--- config.mk ---
export PLATFORM = asap7
export DESIGN_NAME = i2c_reg_sequencer
export DESIGN_NICKNAME = d
export VERILOG_FILES = /design/src/rtl/i2c_reg_sequencer_pkg.sv /design/src/rtl/i2c_cmd_hold.sv /design/src/rtl/i2c_reg_sequencer.sv
export SDC_FILE = /design/constraint.sdc
export NUM_CORES = 1
export LEC_CHECK = 0
export BUFFER_PORTS_ARGS = -buffer_cell BUFx4_ASAP7_75t_R
export CORE_MARGIN = 2
export CORE_UTILIZATION = 40
export CORNER = TC
export CTS_CLUSTER_DIAMETER = 30
export DETAILED_ROUTE_END_ITERATION = 8
export GPL_TIMING_DRIVEN = 0
export REMOVE_ABC_BUFFERS = 1
export SYNTH_ARGS = -nofsm -noshare
export SYNTH_HDL_FRONTEND = slang
export SYNTH_HIERARCHICAL = 1
export SYNTH_MINIMUM_KEEP_SIZE = 0
export SYNTH_SLANG_ARGS = --single-unit
--- constraint.sdc ---
# times in ps, capacitances in fF
create_clock -name clk -period 478 [get_ports clk]
set_clock_uncertainty 20 [all_clocks]
set_input_delay 23.9 -clock clk [delete_from_list [all_inputs] [get_ports clk]]
set_output_delay 23.9 -clock clk [all_outputs]
set_load 10 [all_outputs]
--- src/rtl/i2c_reg_sequencer_pkg.sv ---
// Shared types and constants for the I2C register-access sequencer:
// FSM state/phase encodings, resp_err codes, RW constants and the master command set.
package i2c_reg_sequencer_pkg;

    typedef enum logic [3:0] {
        ST_IDLE,
        ST_A_W,
        ST_REG,
        ST_WDATA,
        ST_RS,
        ST_RELATCH,
        ST_RBYTE,
        ST_STOP,
        ST_DONE
    } state_t;

    // Every bus state runs LOAD (register command) -> HOLD (until tick) -> WAIT (m_done)
    typedef enum logic [1:0] {
        PH_LOAD,
        PH_HOLD,
        PH_WAIT
    } phase_t;

    localparam logic [1:0] ERR_OK      = 2'd0;
    localparam logic [1:0] ERR_NACK    = 2'd1;
    localparam logic [1:0] ERR_LEN     = 2'd2;
    localparam logic [1:0] ERR_TIMEOUT = 2'd3;

    localparam logic RW_WRITE = 1'b0;
    localparam logic RW_READ  = 1'b1;

    typedef struct packed {
        logic       start;
        logic       stop;
        logic       write;
        logic       read;
        logic       ack_in;
        logic [7:0] data;
    } cmd_t;

    localparam cmd_t CMD_NONE = '0;

    function automatic logic is_bus_state(input state_t s);
        return (s == ST_A_W) || (s == ST_REG) || (s == ST_WDATA) ||
               (s == ST_RS) || (s == ST_RBYTE) || (s == ST_STOP);
    endfunction

endpackage

--- src/rtl/i2c_cmd_hold.sv ---
// Holds a master command set from load until the next tick cycle, and generates the
// single-cycle start+read re-arm pulse, which is only ever emitted in a cycle with tick=0.
module i2c_cmd_hold
    import i2c_reg_sequencer_pkg::*;
(
    input  logic       clk,
    input  logic       reset_n,
    input  logic       tick,
    input  logic       load,
    input  cmd_t       cmd_set,
    input  logic       relatch_load,
    input  logic       clear,
    output logic       hold_done,
    output logic       relatch_fire,
    output logic       m_start,
    output logic       m_stop,
    output logic       m_write,
    output logic       m_read,
    output logic       m_ack_in,
    output logic [7:0] m_data_in
);

    cmd_t cmd_q;
    logic active_q;
    logic relatch_q;

    always_ff @(posedge clk or negedge reset_n) begin
        if (!reset_n) begin
            cmd_q     <= CMD_NONE;
            active_q  <= 1'b0;
            relatch_q <= 1'b0;
        end else if (clear) begin
            cmd_q     <= CMD_NONE;
            active_q  <= 1'b0;
            relatch_q <= 1'b0;
        end else begin
            if (load) begin
                cmd_q    <= cmd_set;
                active_q <= 1'b1;
            end else if (active_q && tick) begin
                cmd_q    <= CMD_NONE;
                active_q <= 1'b0;
            end

            if (relatch_load) begin
                relatch_q <= 1'b1;
            end else if (relatch_fire) begin
                relatch_q <= 1'b0;
            end
        end
    end

    assign hold_done = active_q && tick;

    // A pending re-arm slips past a tick cycle; tick period >= 3 guarantees the next cycle is quiet
    assign relatch_fire = relatch_q && !tick;

    assign m_start   = cmd_q.start || relatch_fire;
    assign m_read    = cmd_q.read || relatch_fire;
    assign m_stop    = cmd_q.stop;
    assign m_write   = cmd_q.write;
    assign m_ack_in  = cmd_q.ack_in;
    assign m_data_in = cmd_q.data;

endmodule

--- src/rtl/i2c_reg_sequencer.sv ---
// Register-access sequencer in front of the byte-level I2C master: one request becomes a full
// write or burst-read transaction. Optional watchdog on m_done enabled by I2C_SEQ_TIMEOUT_EN.
module i2c_reg_sequencer
    import i2c_reg_sequencer_pkg::*;
#(
    parameter int MAX_LEN     = 16,
    parameter int LEN_W       = 5,
    parameter int TIMEOUT_CYC = 100000
) (
    input  logic             clk,
    input  logic             reset_n,
    input  logic             req_valid,
    output logic             req_ready,
    input  logic             req_rw,
    input  logic [6:0]       req_dev,
    input  logic [7:0]       req_reg,
    input  logic [7:0]       req_wdata,
    input  logic [LEN_W-1:0] req_len,
    output logic             rd_valid,
    output logic [7:0]       rd_data,
    output logic             rd_last,
    output logic             resp_done,
    output logic [1:0]       resp_err,
    input  logic             tick,
    output logic             m_start,
    output logic             m_stop,
    output logic             m_write,
    output logic             m_read,
    output logic             m_ack_in,
    output logic [7:0]       m_data_in,
    input  logic [7:0]       m_data_out,
    input  logic             m_done,
    input  logic             m_busy,
    input  logic             m_ack_err
);

    state_t state, state_nxt;
    phase_t phase, phase_nxt;

    logic             rw_q;
    logic [6:0]       dev_q;
    logic [7:0]       reg_q;
    logic [7:0]       wdata_q;
    logic [LEN_W-1:0] len_q;
    logic [LEN_W-1:0] cnt_q;
    logic [1:0]       err_q, err_nxt;

    logic accept;
    logic len_bad;
    logic last_byte;
    logic rbyte_done;
    logic hold_done;
    logic relatch_fire;
    logic cmd_load;
    logic relatch_load;
    logic timeout_hit;
    cmd_t cmd_set;

    // The master's busy flag is informational; sequencing relies on m_done alone
    logic unused_inputs;
    assign unused_inputs = m_busy;

    assign accept     = req_valid && (state == ST_IDLE);
    assign len_bad    = (req_len == '0) || (req_len > LEN_W'(MAX_LEN));
    assign last_byte  = (cnt_q == len_q - 1'b1);
    assign rbyte_done = (state == ST_RBYTE) && (phase == PH_WAIT) && m_done && !timeout_hit;

`ifdef I2C_SEQ_TIMEOUT_EN
    localparam int TO_W = $clog2(TIMEOUT_CYC + 1);

    logic [TO_W-1:0] to_cnt;

    // Restarted on every command load, so each byte gets its own full budget
    always_ff @(posedge clk or negedge reset_n) begin
        if (!reset_n) begin
            to_cnt <= '0;
        end else if (phase == PH_LOAD) begin
            to_cnt <= '0;
        end else if (!timeout_hit) begin
            to_cnt <= to_cnt + 1'b1;
        end
    end

    assign timeout_hit = is_bus_state(state) && (phase != PH_LOAD) &&
                         (to_cnt == TO_W'(TIMEOUT_CYC - 1));
`else
    localparam int UNUSED_TIMEOUT_CYC = TIMEOUT_CYC;

    assign timeout_hit = 1'b0;
`endif

    always_ff @(posedge clk or negedge reset_n) begin
        if (!reset_n) begin
            state <= ST_IDLE;
            phase <= PH_LOAD;
        end else begin
            state <= state_nxt;
            phase <= phase_nxt;
        end
    end

    always_comb begin
        state_nxt = state;
        phase_nxt = phase;
        err_nxt   = err_q;
        case (state)
            ST_IDLE: begin
                if (req_valid) begin
                    phase_nxt = PH_LOAD;
                    if ((req_rw == RW_READ) && len_bad) begin
                        state_nxt = ST_DONE;
                        err_nxt   = ERR_LEN;
                    end else begin
                        state_nxt = ST_A_W;
                        err_nxt   = ERR_OK;
                    end
                end
            end
            ST_RELATCH: begin
                if (phase == PH_LOAD) begin
                    phase_nxt = PH_HOLD;
                end else if (relatch_fire) begin
                    state_nxt = ST_RBYTE;
                    phase_nxt = PH_LOAD;
                end
            end
            ST_DONE: begin
                state_nxt = ST_IDLE;
            end
            default: begin
                case (phase)
                    PH_LOAD: phase_nxt = PH_HOLD;
                    PH_HOLD: if (hold_done) phase_nxt = PH_WAIT;
                    default: begin
                        if (m_done) begin
                            phase_nxt = PH_LOAD;
                            // A NACKed address/data byte makes the master stop the bus on its own
                            if (m_ack_err && (state != ST_RBYTE) && (state != ST_STOP)) begin
                                state_nxt = ST_DONE;
                                err_nxt   = ERR_NACK;
                            end else begin
                                case (state)
                                    ST_A_W:   state_nxt = ST_REG;
                                    ST_REG:   state_nxt = (rw_q == RW_WRITE) ? ST_WDATA : ST_RS;
                                    ST_WDATA: state_nxt = ST_STOP;
                                    ST_RS:    state_nxt = ST_RELATCH;
                                    ST_RBYTE: if (last_byte) state_nxt = ST_DONE;
                                    default:  state_nxt = ST_DONE;
                                endcase
                            end
                        end
                    end
                endcase
                if (timeout_hit) begin
                    state_nxt = ST_DONE;
                    phase_nxt = PH_LOAD;
                    err_nxt   = ERR_TIMEOUT;
                end
            end
        endcase
    end

    always_comb begin
        cmd_load     = 1'b0;
        relatch_load = 1'b0;
        cmd_set      = CMD_NONE;
        if (phase == PH_LOAD) begin
            case (state)
                ST_A_W: begin
                    cmd_load      = 1'b1;
                    cmd_set.start = 1'b1;
                    cmd_set.write = 1'b1;
                    cmd_set.data  = {dev_q, RW_WRITE};
                end
                ST_REG: begin
                    cmd_load      = 1'b1;
                    cmd_set.write = 1'b1;
                    cmd_set.data  = reg_q;
                end
                ST_WDATA: begin
                    cmd_load      = 1'b1;
                    cmd_set.write = 1'b1;
                    cmd_set.data  = wdata_q;
                end
                ST_RS: begin
                    cmd_load      = 1'b1;
                    cmd_set.start = 1'b1;
                    cmd_set.write = 1'b1;
                    cmd_set.data  = {dev_q, RW_READ};
                end
                ST_RELATCH: begin
                    relatch_load = 1'b1;
                end
                ST_RBYTE: begin
                    cmd_load       = 1'b1;
                    cmd_set.read   = 1'b1;
                    cmd_set.ack_in = last_byte;
                end
                ST_STOP: begin
                    cmd_load     = 1'b1;
                    cmd_set.stop = 1'b1;
                end
                default: ;
            endcase
        end
    end

    assign req_ready = (state == ST_IDLE);
    assign resp_done = (state == ST_DONE);
    assign resp_err  = resp_done ? err_q : ERR_OK;

    always_ff @(posedge clk or negedge reset_n) begin
        if (!reset_n) begin
            rw_q     <= RW_WRITE;
            dev_q    <= '0;
            reg_q    <= '0;
            wdata_q  <= '0;
            len_q    <= '0;
            cnt_q    <= '0;
            err_q    <= ERR_OK;
            rd_valid <= 1'b0;
            rd_last  <= 1'b0;
            rd_data  <= '0;
        end else begin
            err_q    <= err_nxt;
            rd_valid <= 1'b0;
            rd_last  <= 1'b0;
            if (accept) begin
                rw_q    <= req_rw;
                dev_q   <= req_dev;
                reg_q   <= req_reg;
                wdata_q <= req_wdata;
                len_q   <= req_len;
                cnt_q   <= '0;
            end
            if (rbyte_done) begin
                rd_valid <= 1'b1;
                rd_data  <= m_data_out;
                rd_last  <= last_byte;
                cnt_q    <= cnt_q + 1'b1;
            end
        end
    end

    i2c_cmd_hold u_cmd_hold (
        .clk          (clk),
        .reset_n      (reset_n),
        .tick         (tick),
        .load         (cmd_load),
        .cmd_set      (cmd_set),
        .relatch_load (relatch_load),
        .clear        (timeout_hit),
        .hold_done    (hold_done),
        .relatch_fire (relatch_fire),
        .m_start      (m_start),
        .m_stop       (m_stop),
        .m_write      (m_write),
        .m_read       (m_read),
        .m_ack_in     (m_ack_in),
        .m_data_in    (m_data_in)
    );

endmodule

; ---- After elaboration in Yosys (flattened, before gate mapping)
; Cells that the tools add are included.
; Widths: inputs -> output; s select.
[totals]
reg_bits = 67
latchBits = 0
ram_bits = 0
rom_bits = 0
inputBits = 44
output_inout_bits = 27
wordCells = 121
memories = 0
[op_classes]
addsub = 2
mul = 0
div_mod_pow = 0
order_cmp = 1
n_eq_ne = 21
shift = 0
mux = 45
bitwise = 2
reduce_logical = 30
[op_table]
columns = operator, n
row1 = $mux 13, 3
row2 = $mux 4, 8
row3 = $pmux 8 s4, 1
row4 = $mux 2, 12
row5 = $pmux 4 s5, 1
row6 = $eq 4x3->1 const B, 4
row7 = $mux 1, 13
row8 = $pmux 4 s3, 1
row9 = $mux 5, 2
row10 = $reduce_and 5->1, 2
row11 = $reduce_bool 2->1, 5
row12 = $eq 4x2->1 const B, 2
row13 = $logic_and 1x1->1, 8
row14 = $ne 4x3->1 const B, 2
row15 = $pmux 2 s2, 2
row16 = $ne 6x4->1 const B, 1
row17 = $pmux 2 s3, 1
row18 = $reduce_and 6->1, 1
row19 = $reduce_or 2->1, 3
row20 = $reduce_or 6->1, 1
row21 = $add 5x1->5 const B, 1
row22 = $eq 5x5->1, 1
row23 = $gt 5x5->1 const B, 1
row24 = $logic_not 5->1, 1
row25 = 19 further kinds, 24

; ---- Longest topological paths before layout
; Gate-level depths: netlist (run 1).
[logic_depth]
word_depth = 8
ltp_mapped = 10
mapped_depth_nobuf = 7

; ---- Hierarchy
; The synthesis (run 1) kept the hierarchy.
[by_module_without_submodules]
columns = mod, instances, cells_each, area_per_inst_um2, seq_area_each_um2
row1 = i2c_reg_sequencer, 1, 305, 45.242, 19.712
row2 = i2c_cmd_hold, 1, 94, 12.335, 5.686

; ---- Least setup slack after synthesis (run 1)
; Ideal clock, no wire load.
[synth_timing]
kind = reg-to-reg
from = register state[0]
to = register u_cmd_hold.cmd_q, in the netlist u_cmd_hold/m_ack_in
arrival_time_ps = 294.9
t_required_ps = 439.2
slack_ps = 144.3
stages_incl_launch_ff = 11
path_buffers = 3
period_less_slack_ps = 333.7
path_cell_list = DFFASRHQNx1 -> BUFx6f -> NAND2x1 -> NOR2x1 -> OA211x2 -> BUFx2 -> OR2x2 -> INVx3 -> BUFx6f -> OA211x2 -> OA21x2
[synth_via]
elab_chain_cells = 5
word_cells_on_any_way = 13
[synth_rtl]
columns = element, line
row1 = "start, declared", i2c_reg_sequencer.sv:37  ; state_t state, state_nxt;
row2 = "start signal, assigned", i2c_reg_sequencer.sv:97  ; state <= state_nxt;
row3 = $eq 4x3->1 (tied with other cells), i2c_reg_sequencer.sv:168  ; case (state)
row4 = $reduce_or 6->1 (no line) *, --
row5 = $mux 1 *, i2c_reg_sequencer.sv:168
row6 = $mux 1 *, i2c_reg_sequencer.sv:167  ; if (phase == PH_LOAD) begin
row7 = via cmd_load, i2c_reg_sequencer.sv:54  ; logic cmd_load;
row8 = $mux 13 / $reduce_bool 2->1 (equally long branches), --
row9 = "end signal, assigned", i2c_cmd_hold.sv:38  ; cmd_q <= cmd_set;
row10 = "end, declared", i2c_cmd_hold.sv:23  ; cmd_t cmd_q;
; Mark *: on every way through the listed nets, which the timed path passes. The rest lies on a longest branch.
; A chain may end at the register's enable or synchronous reset.

; ---- Final worst setup path (run 1)
[layout_timing]
from = register state[0]
to = register reg_q[1]
[layout_via]
elab_chain_cells = 2
[layout_rtl]
columns = element, line
row1 = $logic_not 4->1, i2c_reg_sequencer.sv:63  ; assign accept = req_valid && (state == ST_IDLE);
row2 = $logic_and 1x1->1, i2c_reg_sequencer.sv:63
row3 = "end signal, assigned", i2c_reg_sequencer.sv:231  ; reg_q <= req_reg;
row4 = "end, declared", i2c_reg_sequencer.sv:42  ; logic [7:0] reg_q;
; Every way passes these cells.

==> impl_metrics.toml, run 1 <==
[logic_synthesis]
ys_seq_elements = 67
netlist_area_um2 = 57.6
synth.avg_cell_area_um2 = 0.144
synth_flop_cell = "DFFASRHQNx1"
synth_area_leaders = "DFFASRHQNx1, AO21x1, NOR2x1"
synthDistinctLibCells = 43
synth_top_area_cell = "DFFASRHQNx1"
synthArstFlopShare_pct = 100
syn_inst = 399
ys_warn_count = 33
yosysSeqAreaShare_pct = 44.1
synth_top_area_share_pct = 44.1

[floorplan]
die_x_um = 16.0
ioPinCount = 71
dieArea_um2 = 256
start_util_pct = 41.6
die_h_um = 16.0
num_rows = 43
core_um2 = 139

[sta]
final_hold_viol_count = 0
maxSlewHeadroom_pct = 56.9
finalMaxSlewViolations = 0
period_share_pct = 82.1
fmax_mhz = 2550
rsz0062_at_grt = "false"
final.setup.tns_ps = 0
min_period_ps = 393
worstMarginPinSlew_ps = 138
finalSetupViolations = 0

[clocking]
clkLatencyLatePin_ps = 63
cts_tree = "done"
clkSlewWorstSetupHoldPaths_ps = 21
cts_buffers = 9
root_buffer = "BUFx4"
htreeDepth = 3
clockBufferDepth = 2
clock_sinks = 67

[drt]
finalWirelength_mm = 1.21
drt_iter0_markers = 107
drc_errors = 0
vias = 4368
wl_per_cell_um = 1.69
vias_per_cell = 6.09
ant_nets = 0
dr.pass1.iters = 4

[worst_setup_path]
crit_path_end_kind = "flop"
crit-reg2reg-launch = "state[0]$_DFFE_PN0P_"
crit_type = "reg2reg"
critPathMaxStageDelay_ps = 110
startpoint_type = "flop"
cp.required_ps = 517
startpoint = "state[0]$_DFFE_PN0P_"
cpMaxStageDelayCell = "DFFASRHQNx1"
crit_arrival_ps = 431
path_max_fanout = 52
cp_cell_sequence = "AND4x1, AND2x4, NOR2x1, AO21x1, BUFx2"

[power_and_ir_drop]
ir_drop_mv = 4.17
power.density_mw_per_mm2 = 11100
p_leak_nw = 60.8

[status]
status = "complete, no violations"

[layout]
drive_gt1_share_pct = 51.0
seq_area_um2 = 25.4
multi_input_area_um2 = 26.3
syn_to_final_growth_pct = 32.7
num_antenna_cells = 0
nets = 670
fin_util_pct = 55.1
final_common_cell = "BUFx2"
fillers = 770
final_cell_mix = "BUFx2, BUFx4, DFFASRHQNx1, TIEHIx1, AO21x1"
fin_area_um2 = 76.4

[placement]
port_buffers = 69
place_congestion = 0.545
post_dp_cell_area_um2 = 66.5
hpwl_um = 838

[grt]
overflow = 0
grt_pass1_vias = 4164
track_usage_pct = 5.82
grt_pass1_wl_mm = 1.97
grt_max_degree = 68

[job]
drv_cap = 0

[worst_hold_path]
hold_path.startpoint = "req_len[1]"
hold_path_class = "in2reg"
final cells by class:
class	count	share of cell area [%]
multi-input cells	253	34.4
flip-flops and latches	67	33.3
repair buffers	179	19.9
tie cells	68	3.89
well taps	86	3.28
inverters	48	3.02
clock buffers	13	1.99
clock inverters	3	0.324
registers in the layout, summed over array words and instances (netlist names), 2 cells and up:
signal and cells:
wdata_q 8, state 4, rd_data 8, reg_q 8, cnt_q 5, dev_q 7
u_cmd_hold/m_data_in 8, u_cmd_hold/cmd_q 2, len_q 5, err_q 2, phase 2
cell usage after synthesis, types with 6 or more instances:
library cell / instances
OA211x2: 19
NOR2x1: 37
BUFx6f: 8
AO21x1: 47
INVx1: 43
OR3x1: 6
DFFASRHQNx1: 67
NAND2x1: 11
AND3x1: 12
AND2x2: 34
OR2x2: 7
OA222x2: 7
OA21x2: 27
BUFx2: 12
kinds of logic (layout without fill, tap and decap cells):
logic type / after synthesis / after routing / synth area share, %
simple gates: 125 / 125 / 20.4
compound gates: 119 / 119 / 22.7
buf+inv: 76 / 243 / 10.0
flops: 67 / 67 / 44.1
xor+xnor: 9 / 9 / 2.51
other cells: 3 / 68 / 0.228
worst max-delay path, delay by kind of cell (launching register included):
kind,cells,cell delay (ps)
compound gates,1,27
buf+inv,1,20
flops,1,110
simple gates,3,185
timing repair:
item,4_1_cts,5_1_grt
endpoints found under the setup margin,0,0
setup buffers,0,0
endpoints found under the hold margin,107,7
hold buffers,103,7
power breakdown:
part | switching [mW] | internal, mW
combinational | 0.213 | 0.224
clock | 0.0596 | 0.0594
sequential | 0.0659 | 0.229
path summary, 6_finish.rpt:
kind / slack, ps / depth (start not counted) / end
hold reg to reg: 37 / 1 / err_q[1]$_DFFE_PN0P_
hold / removal: 3 / 4 / len_q[1]$_DFFE_PN0P_
min in group asynchronous: 14 / 5 / rd_data[3]$_DFFE_PN0P_
setup / recovery: 85 / 5 / reg_q[1]$_DFFE_PN0P_
max in group asynchronous: 384 / 5 / wdata_q[5]$_DFFE_PN0P_
setup reg to reg: 85 / 5 / reg_q[1]$_DFFE_PN0P_
through the flow:
step	power (mW)	instances	hold WS (ps)	worst slack, ps
2_1_floorplan	0.615	436	-17.3	108
3_3_place_gp	0.683	591	35.9	109
3_5_place_dp	0.686	591	36.3	108
4_1_cts	0.850	710	0.0983	97.7
5_1_grt	0.882	717	1.08	77.4
6_report	0.851	717	3.10	85.5
per-layer routing:
layer	wire [um]	global-route usage, %	up-vias
M5	60	2.91	0
M6	0	0	0
M4	91	1.55	54
M1	-	-	1723
M3	563	11.0	218
M7	0	0	-
M2	494	13.1	2373
Note: power is estimated with default switching activity, not from simulation.
==> run 2: changes to the inputs <==
==> constraint.sdc (replaced) <==
# times in ps, capacitances in fF
create_clock -name clk -period 410 [get_ports clk]
set_clock_uncertainty 20 [all_clocks]
set_input_delay 20.5 -clock clk [delete_from_list [all_inputs] [get_ports clk]]
set_output_delay 20.5 -clock clk [all_outputs]
set_load 10 [all_outputs]
==> impl_metrics.toml, run 2 (synthesis gave the netlist of run 1 again) <==
[worst_setup_path]
cpMaxStageDelayCell = "DFFASRHQNx1"
cp.required_ps = 449
path_max_fanout = 52
critPathMaxStageDelay_ps = 110
cp_cell_sequence = "AND4x1, AND2x4, NOR2x1, AO21x1, BUFx2"
crit_path_end_kind = "flop"
r2r_slack_ps = 18
startpoint_type = "flop"
crit_type = "reg2reg"
crit_arrival_ps = 431

[layout]
final_cell_mix = "BUFx2, BUFx4, DFFASRHQNx1, TIEHIx1, AO21x1"
nets = 674
num_antenna_cells = 0
final_common_cell = "BUFx2"
fin_util_pct = 55.3
syn_to_final_growth_pct = 33.2
drive_gt1_share_pct = 51.3
fin_area_um2 = 76.7
instances_no_fill = 721

[sta]
min_period_ps = 392
finalMaxSlewViolations = 0
holdWs_ps = 5.92
setup_ws_ps = 18.0
period_share_pct = 95.6
maxSlewHeadroom_pct = 57.0
final.setup.tns_ps = 0
worstMarginPinSlew_ps = 138
final_hold_viol_count = 0
finalSetupViolations = 0
fmax_mhz = 2550
rsz0062_at_grt = "false"

[floorplan]
dieArea_um2 = 256
num_rows = 43
start_util_pct = 41.6
core_um2 = 139
ioPinCount = 71
die_h_um = 16.0
die_x_um = 16.0

[power_and_ir_drop]
power.density_mw_per_mm2 = 13100
total_power_mw = 1.00
p_leak_nw = 61.1
ir_drop_mv = 4.82

[clocking]
root_buffer = "BUFx4"
clock_sinks = 67
htreeDepth = 3
clkLatencyLatePin_ps = 64
cts_tree = "done"
clockBufferDepth = 2
clkSlewWorstSetupHoldPaths_ps = 21
cts_buffers = 9

[drt]
drc_errors = 0
vias_per_cell = 6.12
ant_nets = 0
wl_per_cell_um = 1.68
finalWirelength_mm = 1.21
vias = 4414
dr.pass1.iters = 4
drt_iter0_markers = 99

[job]
drv_cap = 0

[grt]
overflow = 0
track_usage_pct = 5.83
grt_pass1_vias = 4206
grt_pass1_wl_mm = 1.98
grt_max_degree = 68

[status]
status = "complete, no violations"

[placement]
place_congestion = 0.545
dpl_worst_slack_ps = 40.1
dpl.cell_count = 591
hpwl_um = 838
port_buffers = 69
post_dp_cell_area_um2 = 66.5

[worst_hold_path]
hold_path_class = "in2reg"
run 2: cell types whose count changed in the layout (fill, tap and decap cells not counted):
cell and change:
BUFx2 +4
run 2: worst paths after layout:
path	end	cells after the start	from
min reg2reg	err_q[1]$_DFFE_PN0P_	1	err_q[1]$_DFFE_PN0P_
min in group asynchronous	rd_data[3]$_DFFE_PN0P_	5	reset_n
max	reg_q[1]$_DFFE_PN0P_	5	state[0]$_DFFE_PN0P_
min	state[0]$_DFFE_PN0P_	4	m_ack_err
max in group asynchronous	reg_q[5]$_DFFE_PN0P_	5	reset_n
max reg2reg	reg_q[1]$_DFFE_PN0P_	5	state[0]$_DFFE_PN0P_
run 2: per-layer routing:
layer  global-route usage [%]  wire length [um]  vias up
M3                       11.0               558      246
M4                       1.57                96       56
M6                          0                 0        0
M5                       2.85                61        0
M1                          -                 -     1731
M2                       13.1               494     2381
M7                          0                 0        -
run 2: area by class of cell:
cell class	instances	area [um^2]
clock buffers	13	1.52
clock inverters	3	0.248
fillers	774	61.9
inverters	48	2.30
multi-input cells	253	26.3
flip-flops and latches	67	25.4
well taps	86	2.51
tie cells	68	2.97
repair buffers	183	15.5
run 2: report_power, final:
group / internal (mW) / switching, mW
sequential: 0.267 / 0.0766
clock: 0.0692 / 0.0704
combinational: 0.267 / 0.250
total: 0.604 / 0.397
run 2: repair_timing:
action                    in CTS  in global routing
setup buffers                  0                  0
hold buffers                 113                  1
hold endpoints to repair     108                  1
run 2: worst max-delay path, delay by kind of cell (launching register included):
family / cells / cell delay [ps]
AND/OR/NAND/NOR: 3 / 186
flip-flops: 1 / 110
AO/OA/AOI/OAI: 1 / 27
buffers and inverters: 1 / 20
==> run 3: changes to the inputs <==
--- a/config.mk
+++ b/config.mk
@@ -6,13 +6,13 @@
 export NUM_CORES = 1
 export LEC_CHECK = 0
 export BUFFER_PORTS_ARGS = -buffer_cell BUFx4_ASAP7_75t_R
-export CORE_MARGIN = 2
 export CORE_UTILIZATION = 40
 export CORNER = TC
 export CTS_CLUSTER_DIAMETER = 30
 export DETAILED_ROUTE_END_ITERATION = 8
 export GPL_TIMING_DRIVEN = 0
 export REMOVE_ABC_BUFFERS = 1
+export SETUP_SLACK_MARGIN = 10.0
 export SYNTH_ARGS = -nofsm -noshare
 export SYNTH_HDL_FRONTEND = slang
 export SYNTH_HIERARCHICAL = 1
==> impl_metrics.toml, run 3 (synthesis gave the netlist of run 1 again) <==
[status]
status = "complete, no violations"

[sta]
rsz0062_at_grt = "false"
period_share_pct = 93.7
finalMaxSlewViolations = 0
maxSlewHeadroom_pct = 57.2
finalSetupViolations = 0
worstMarginPinSlew_ps = 137
min_period_ps = 384
fmax_mhz = 2600
final_hold_viol_count = 0
final.setup.tns_ps = 0
setup_ws_ps = 25.9

[worst_setup_path]
crit_type = "reg2reg"
cp_top_family = "simple AND/OR/NAND/NOR gates"
startpoint_type = "flop"
cpMaxStageDelayCell = "DFFASRHQNx1"
crit_buf_inv = 1
crit_path_end_kind = "flop"
critPathMaxStageDelay_ps = 110
path_max_fanout = 52
cp_cell_sequence = "AND4x1, AND2x4, NOR2x1, AO21x1, BUFx2"
cp.required_ps = 450
crit_arrival_ps = 424

[worst_hold_path]
hold_path_class = "in2reg"

[placement]
hpwl_um = 784
place_congestion = 0.536
dpl_worst_slack_ps = 35.1
dpl.cell_count = 593
post_dp_cell_area_um2 = 66.6
port_buffers = 69

[power_and_ir_drop]
total_power_mw = 1.01
power.density_mw_per_mm2 = 13200
ir_drop_mv = 2.83
p_leak_nw = 61.3

[layout]
nets = 673
drive_gt1_share_pct = 51.3
num_antenna_cells = 0
instances_no_fill = 722
fin_area_um2 = 76.8
syn_to_final_growth_pct = 33.4
final_cell_mix = "BUFx2, BUFx4, DFFASRHQNx1, TIEHIx1, AO21x1"
final_common_cell = "BUFx2"

[floorplan]
start_util_pct = 40.6
ioPinCount = 71
die_h_um = 14.0
core_um2 = 142
dieArea_um2 = 196
die_x_um = 14.0
num_rows = 44

[clocking]
cts_setup_buffers = 0
clockBufferDepth = 2
clkSlewWorstSetupHoldPaths_ps = 22
root_buffer = "BUFx4"
clock_sinks = 67
htreeDepth = 3
cts_hold_repair.buffers = 113
cts_tree = "done"
clkLatencyLatePin_ps = 63
cts_buffers = 9

[drt]
vias = 4362
wl_m4_um = 80
finalWirelength_mm = 1.16
vias_per_cell = 6.04
drt_iter0_markers = 156
dr.pass1.iters = 4
drc_errors = 0
wl_per_cell_um = 1.60
ant_nets = 0
wl_m3_um = 556
m2Wirelength_um = 456

[grt]
grt_pass1_vias = 4238
grt_max_degree = 68
grt_pass1_wl_mm = 1.89
overflow = 0
track_usage_pct = 7.57

[job]
drv_cap = 0
-- run 3: where the power goes --
part           internal, mW  total [mW]  switching [mW]
sequential            0.267       0.345          0.0774
clock                0.0805       0.150          0.0699
combinational         0.267       0.517           0.250
total                 0.615        1.01           0.397
-- run 3: worst reg2reg max path, delay by kind of cell, from the launching register on --
kind / cells / stage delay, ps
AO/OA/AOI/OAI: 1 / 27
AND/OR/NAND/NOR: 3 / 206
flip-flops: 1 / 110
buffers and inverters: 1 / 20
-- run 3: worst paths after layout --
kind                                     endpoint  cells after the start                 start  slack (ps)
max                        wdata_q[1]$_DFFE_PN0P_                      5  state[0]$_DFFE_PN0P_          26
min                        rd_data[1]$_DFFE_PN0P_                      4         m_data_out[1]           4
max reg2reg                wdata_q[1]$_DFFE_PN0P_                      5  state[0]$_DFFE_PN0P_          26
min reg2reg                  err_q[1]$_DFFE_PN0P_                      1  err_q[1]$_DFFE_PN0P_          37
max in group asynchronous       rd_last$_DFF_PN0_                      5               reset_n         319
min in group asynchronous  wdata_q[6]$_DFFE_PN0P_                      5               reset_n          13
-- run 3: routing by layer --
metal | track usage (%) | part of all wire, %
M5 | 3.74 | 5.4
M2 | 16.7 | 39
M6 | 0 | 0
M7 | 0 | 0
M4 | 2.18 | 6.9
M3 | 14.6 | 48
-- run 3: area by class of cell --
type                       instances  area, um^2
clock buffer                      14        1.75
clock inverter                     2       0.175
fill                             786        65.0
inverter                          48        2.30
multi-input combinational        253        26.3
sequential                        67        25.4
tap                               88        2.57
tie                               68        2.97
timing repair buffer             182        15.4
-- run 3: per-stage QoR --
step           utilization (%)  hold WS, ps
2_1_floorplan                -        -20.7
3_3_place_gp              46.9         32.6
3_5_place_dp              46.9         32.8
4_1_cts                   54.2        0.676
5_1_grt                   54.2         1.19
6_report                  54.2         3.71
